## config.mk

```make
export PLATFORM = ihp-sg13g2
export DESIGN_NAME = grf_wb_arbiter
export DESIGN_NICKNAME = d
export VERILOG_FILES = /design/src/rtl/grf_wb_arbiter.sv
export SDC_FILE = /design/constraint.sdc
export NUM_CORES = 1
export LEC_CHECK = 0
export BUFFER_PORTS_ARGS = -buffer_cell sg13g2_buf_2
export CORE_ASPECT_RATIO = 0.5
export CORE_MARGIN = 24
export CORE_UTILIZATION = 50
export DETAILED_ROUTE_END_ITERATION = 8
export HOLD_SLACK_MARGIN = 0.06
export PLACE_DENSITY = 0.85
export SETUP_SLACK_MARGIN = 0.1
export SYNTH_ARGS = -nofsm -noshare
export SYNTH_HDL_FRONTEND = slang
export SYNTH_SLANG_ARGS = --single-unit
export TNS_END_PERCENT = 10
```

## constraint.sdc

```tcl
create_clock -name clk -period 1.8 [get_ports clk]
set_clock_uncertainty 0.2 [all_clocks]
set_input_delay 0.36 -clock clk [delete_from_list [all_inputs] [get_ports clk]]
set_output_delay 0.36 -clock clk [all_outputs]
set_load 0.03 [all_outputs]
```

## src/rtl/grf_wb_arbiter.sv

```systemverilog
// Register-file writeback arbiter: merges pipeline (p0) and long-latency (p1) writebacks with a
// busy-register scoreboard and p1 starvation guard. Define GRF_WB_ARBITER_TRACE_EN to print each write.
module grf_wb_arbiter #(
    parameter int unsigned STARVE_LIMIT = 3
) (
    input  logic        clk,
    input  logic        reset,
    input  logic        p0_valid,
    output logic        p0_ready,
    input  logic [4:0]  p0_addr,
    input  logic [31:0] p0_data,
    input  logic [31:0] p0_pc,
    input  logic        p1_valid,
    output logic        p1_ready,
    input  logic [4:0]  p1_addr,
    input  logic [31:0] p1_data,
    input  logic [31:0] p1_pc,
    input  logic        iss_valid,
    input  logic [4:0]  iss_addr,
    input  logic [4:0]  chk_a1,
    input  logic [4:0]  chk_a2,
    output logic        stall,
    output logic        w_en,
    output logic [4:0]  w_addr,
    output logic [31:0] w_data,
    output logic [31:0] w_pc,
    output logic [31:0] busy_vec
);

    localparam logic [2:0] LIMIT = 3'(STARVE_LIMIT);

    logic [2:0]  r_starve_cnt;
    logic [31:0] r_busy;
    logic        r_wen;
    logic [4:0]  r_waddr;
    logic [31:0] r_wdata;
    logic [31:0] r_wpc;

    logic [2:0]  w_cnt_eff;
    logic [2:0]  w_starve_next;
    logic [31:0] w_busy_next;
    logic        w_force;
    logic        w_p0_xfer;
    logic        w_p1_xfer;
    logic        w_any_xfer;
    logic [4:0]  w_sel_addr;
    logic [31:0] w_sel_data;
    logic [31:0] w_sel_pc;

    // While reset is held the arbiter behaves as if no starvation has accrued.
    assign w_cnt_eff  = reset ? 3'd0 : r_starve_cnt;
    assign w_force    = p1_valid && (w_cnt_eff >= LIMIT);
    assign p0_ready   = !w_force;
    assign p1_ready   = p1_valid && (!p0_valid || w_force);
    assign w_p0_xfer  = p0_valid && p0_ready;
    assign w_p1_xfer  = p1_ready;
    assign w_any_xfer = w_p0_xfer || w_p1_xfer;

    assign w_sel_addr = w_p1_xfer ? p1_addr : p0_addr;
    assign w_sel_data = w_p1_xfer ? p1_data : p0_data;
    assign w_sel_pc   = w_p1_xfer ? p1_pc   : p0_pc;

    always_comb begin
        w_starve_next = r_starve_cnt;
        if (!p1_valid || w_p1_xfer) begin
            w_starve_next = 3'd0;
        end else if (r_starve_cnt != 3'd7) begin
            w_starve_next = r_starve_cnt + 3'd1;
        end
    end

    // Issue set takes priority over writeback clear on the same register.
    generate
        for (genvar gi = 0; gi < 32; gi++) begin : g_busy
            if (gi == 0) begin : g_zero
                assign w_busy_next[gi] = 1'b0;
            end else begin : g_reg
                assign w_busy_next[gi] = (iss_valid && (iss_addr == 5'(gi))) ||
                                         (r_busy[gi] && !(w_p1_xfer && (p1_addr == 5'(gi))));
            end
        end
    endgenerate

    always_ff @(posedge clk) begin
        if (reset) begin
            r_starve_cnt <= 3'd0;
            r_busy       <= 32'd0;
            r_wen        <= 1'b0;
            r_waddr      <= 5'd0;
            r_wdata      <= 32'd0;
            r_wpc        <= 32'd0;
        end else begin
            r_starve_cnt <= w_starve_next;
            r_busy       <= w_busy_next;
            r_wen        <= w_any_xfer && (w_sel_addr != 5'd0);
            if (w_any_xfer) begin
                r_waddr <= w_sel_addr;
                r_wdata <= w_sel_data;
                r_wpc   <= w_sel_pc;
            end
        end
    end

`ifdef GRF_WB_ARBITER_TRACE_EN
    always_ff @(posedge clk) begin
        if (!reset && w_any_xfer && (w_sel_addr != 5'd0)) begin
            $display("%0t@%h: $%0d <= %h", $time, w_sel_pc, w_sel_addr, w_sel_data);
        end
    end
`else
    // Trace output is compiled out in this build.
`endif

    assign stall    = ((chk_a1 != 5'd0) && r_busy[chk_a1]) || ((chk_a2 != 5'd0) && r_busy[chk_a2]);
    assign w_en     = r_wen;
    assign w_addr   = r_waddr;
    assign w_data   = r_wdata;
    assign w_pc     = r_wpc;
    assign busy_vec = r_busy;

endmodule

```

### Word level (Yosys, flattened, before mapping)

Cells that the tools add are included.

* bits in registers: 105
* bits of input ports: 158
* output and inout port bits: 105
* word-level logic and storage cells: 254

* add/subtract/negate cells: 1
* order comparisons: 3
* equality and inequality tests: 63
* multiplexer cells: 8
* reductions and logical operators: 172

Operators with widths (number)
* 5-bit == test, second input constant: 32
* 1-bit logical AND: 99
* 5-bit by 4-bit == test with 1-bit output, second input constant: 16
* 32-bit two-way mux: 2
* 5-bit by 3-bit == test with 1-bit output, second input constant: 8
* 1-bit logical OR: 35
* 1-bit logical NOT: 34
* 5-bit by 2-bit == test with 1-bit output, second input constant: 4
* 5-bit nonzero test: 3
* 5-bit by 6-bit < comparator with 1-bit output, second input constant: 2
* 1-bit binary-select mux with 5-bit select: 2
* 5-bit by 1-bit == test with 1-bit output, second input constant: 2
* 5-bit two-way mux: 1
* 3-bit by 1-bit adder with 3-bit output, second input constant: 1
* 3-bit by 2-bit >= comparator with 1-bit output, second input constant: 1
* 3-bit two-way mux: 1
* 3-bit inequality test, second input constant: 1
* 1-bit two-way mux: 2
* 2-bit OR reduction: 1

### Depth between registers and ports, before layout

* depth after elaboration: 9
* gate-level depth with buffers: 8

### Worst setup path after synthesis

OpenSTA, ideal clock, no wires.

* kind: input port to output port
* start: in chk_a2[0]
* end: out stall
* arrival time: 1.295 ns
* data required time: 1.240 ns
* path slack: -0.055 ns
* cell stages on the path: 6
* cells stage by stage: buf_2 mux4_1 nor2_1 nor4_1 nor4_1 nand4_1

* cells in the longest elaborated chain, start to end: 4
* elaborated cells between the ends (all ways): 5
* those cells by class: mux (2); reduce/logical (3)

Ends and longest elaborated chain
* from (decl): line 21 `input logic [4:0] chk_a2,`
* 1-bit binary-select mux with 5-bit select: line 114 `assign stall = ((chk_a1 != 5'd0) && r_busy[chk_a1]) || ((chk_a2 != 5'd0) && r_busy[chk_a2]);`
* 1-bit two-way mux (not written as such): line 114
* 1-bit logical AND (*): line 114
* 1-bit logical OR (*): line 114
* to (decl): line 22 `output logic stall,`

Mark *: on every way between the ends. The rest lies on a longest branch, timed or not. The select of a mux whose other input is x is not followed.

### Worst setup path after layout

* start: in chk_a1[1]
* end: out stall

* cells in the longest elaborated chain, start to end: 4
* elaborated cells between the ends (all ways): 5
* those cells by class: mux (2); reduce/logical (3)

Ends and longest elaborated chain
* from (decl): line 20 `input logic [4:0] chk_a1,`
* 1-bit binary-select mux with 5-bit select: line 114
* 1-bit two-way mux (not written as such): line 114
* 1-bit logical AND (*): line 114
* 1-bit logical OR (*): line 114

Marks and branches as above.

==> flow_summary.ini <==
[logic_synthesis]
netlist_instances = 579
yosysWarnings = 1
netlist_area_mm2 = 0.0107
yosysSeqAreaShare_pct = 47.8
ys_ff_latch = 104
avgSynthCellArea_um2 = 18.4
yosysUniqueCellTypes = 32

[setup_path]
crit_arrival_ns = 1.26
startpoint_type = input pin
worstPathMaxFanout = 7
end_kind = output pin
crit_required_ns = 1.24
critPathKind = input pin to output pin
worst_r2r_path_depth = 6

[final_layout]
diodes = 0
drive_gt1_share_pct = 32.5
area_delta_synth_final_pct = 40.0
fin_nets = 1144

[timing]
worst_hold_slack_ns = 0.0715
clock.fmax_ghz = 0.550
hold_viol = 0
slew_violations = 0
setup_viol = 1
setup_slack_ns = -0.0184
rsz0062_at_grt = yes
drv_fanout = 1
fin_crit_ns = 1.82
tightest_slew_ns = 0.490
period_share_pct = 101
timing.max_slew.rel_slack_pct = 80.5

[power_and_ir_drop]
switchingPower_mw = 1.13
pwr_density_cell_mw_per_mm2 = 412
power_leakage_nw = 453
swShare_pct = 18.5
power_frac_clock_pct = 32.7
pwr-share-comb_pct = 13.2
p_int_mw = 5.01
pwr-share-seq_pct = 54.0
peakVddDrop_v = 0.00781

[place]
port_buffers = 261
dp_hpwl_mm = 24.7
pre_cts_slack_ns = -0.0386
finalWeightedCongestion = 0.566

[clock_tree]
cts_max_path_buffers = 2
cts_sinks = 104
cts_tree = built
cts_made_buffers = 17
clkLatencyLatePin_ns = 0.29
htree_levels = 4
clk_pin_slew_worst_paths_ns = 0.03
ctsRootBufferMaster = buf_8

[floorplan]
die_area_mm2 = 0.0385
die_x_um = 254
tap-cell-count = 0
num_rows = 26
io_pins = 263
initial_core_util_pct = 52.5
core-area_mm2 = 0.0203
dieHeight_um = 151

[detailed_routing]
first_pass_iters = 5
wl_mm = 29.7
drt_iter0_drc = 340
vias_per_cell = 5.71
wl_per_cell_um = 29.9
ant_nets = 0
route.vias.total = 5662
drc_errors = 0

[global_route]
grt_use_total_pct = 9.79
grt_max_degree = 17
antenna_found_initial = 0
grt_remaining_overflow = 0
grt_pass1_vias = 5681
grt_first_pass_wirelength_mm = 43.0

[hold_path]
hold_path.class = flip-flop to flip-flop
hold_depth = 1

[run_status]
outcome = complete, but fails checks
failed_checks = max-fanout violations, negative setup slack

[flow_run]
timing.max_cap.violations = 0
==> per-stage QoR <==
step	total power, mW	cell area [um2]	setup TNS (ns)	std cells	utilization [%]
2_1_floorplan	3.82	11500	0	683	-
3_3_place_gp	4.11	13900	-0.00879	958	68.5
3_5_place_dp	4.13	13900	-0.0386	958	68.5
4_1_cts	6.17	14800	-0.0382	992	73.2
5_1_grt	6.34	14900	-0.130	992	73.5
6_report	6.15	14900	-0.0184	992	73.5
==> cell usage in the layout (no fill, tap or decap), types with 3 or more instances in the layout <==
master | netlist | layout
a21o_1 | 69 | 69
a21oi_1 | 32 | 32
and2_1 | 71 | 71
buf_1 | 23 | 40
buf_16 | 0 | 18
buf_2 | 9 | 271
buf_8 | 9 | 12
dfrbpq_1 | 104 | 92
dfrbpq_2 | 0 | 12
inv_1 | 6 | 14
mux2_1 | 80 | 80
mux4_1 | 7 | 7
nand2_1 | 29 | 29
nand2b_1 | 15 | 15
nand3_1 | 8 | 8
nand4_1 | 11 | 11
nor2_1 | 21 | 20
nor2b_1 | 13 | 13
nor3_1 | 8 | 7
nor4_1 | 5 | 3
o21ai_1 | 40 | 40
or2_1 | 3 | 3
tiehi | 1 | 104
==> sequential cells by signal, summed over array words and instances (netlist names) <==
| name | cells |
|---|---|
| r_starve_cnt | 3 |
| w_en | 1 |
| w_addr | 5 |
| busy_vec | 31 |
| w_pc | 32 |
| w_data | 32 |
==> critical path: stages <==
cell and delay (ns):
buf_8 0.05, buf_8 0.07, buf_2 0.08, mux2_1 0.15, o21ai_1 0.09, nor3_1 0.06, nor4_2 0.12, nand4_1 0.12
buf_2 0.14
==> area by class of cell <==
cell class | count | area, um2
sequential | 104 | 5120
inverter | 7 | 50.8
clock buffer | 17 | 749
timing repair buffer | 327 | 3140
tie | 106 | 769
fill | 900 | 5380
clock inverter | 8 | 43.5
multi-input combinational | 423 | 5030
==> kinds of logic (layout without fill, tap and decap cells) <==
family	after synthesis	in the layout	synth area share (%)
other	2	106	0.136
multiplexers	87	87	16.1
buffers and inverters	50	359	5.08
XOR/XNOR	1	1	0.136
flip-flops	104	104	47.8
AO/OA/AOI/OAI	145	145	14.9
AND/OR/NAND/NOR	190	190	15.8
==> path summary, 6_finish.rpt <==
kind / endpoint / slack, ns / startpoint
worst max-delay path: stall / -0.02 / chk_a1[1]
worst min-delay path: r_starve_cnt[0] / 0.07 / r_starve_cnt[0]
worst max register to register: busy_vec[25] / 0.29 / r_starve_cnt[0]
worst min register to register: r_starve_cnt[0] / 0.07 / r_starve_cnt[0]
==> synthesized netlist by cell type (all sizes together) <==
library cell  instances  share of area [%]
nor4                  5               0.51
buf                  43                4.6
xnor2                 1               0.14
o21ai                40                3.4
nand3                 8               0.68
a21oi                33                2.9
nand2                30                2.1
nor3                  8               0.68
dfrbpq              104                 48
a221oi                2               0.27
tiehi                 1              0.068
or2                   3               0.26
and4                  1               0.14
mux2                 80                 14
mux4                  7                2.5
and2                 71                6.0
nand3b                2               0.24
and3                  2               0.24
tielo                 1              0.068
nand4                11                1.1
a21o                 69                8.2
inv                   7               0.48
nand2b               15                1.3
nor2b                13                1.1
a22oi                 1               0.10
nor2                 21                1.4
==> what timing repair did <==
item,in CTS,in global routing
resized for setup,19,4
endpoints found under the hold margin,1,0
hold buffers,1,0
endpoints found under the setup margin,2,2
pin swaps,9,7
setup buffers,8,0
gates cloned,0,0
==> power groups by stage <==
stage | logic (mW) | clock network [mW] | registers, mW
after CTS | 0.801 | 2.05 | 3.32
after global routing | 0.871 | 2.14 | 3.33
after detailed placement | 0.788 | 0 | 3.35
after floorplan | 0.370 | 0 | 3.45
final | 0.814 | 2.01 | 3.32
after global placement | 0.773 | 0 | 3.34
==> metal layers <==
layer,GRT usage [%],wire [um]
Metal5,0,28
Metal4,0.100,1140
Metal3,12.3,10200
Metal2,28.5,18400
No activity file was read; power rests on OpenSTA's default activity.
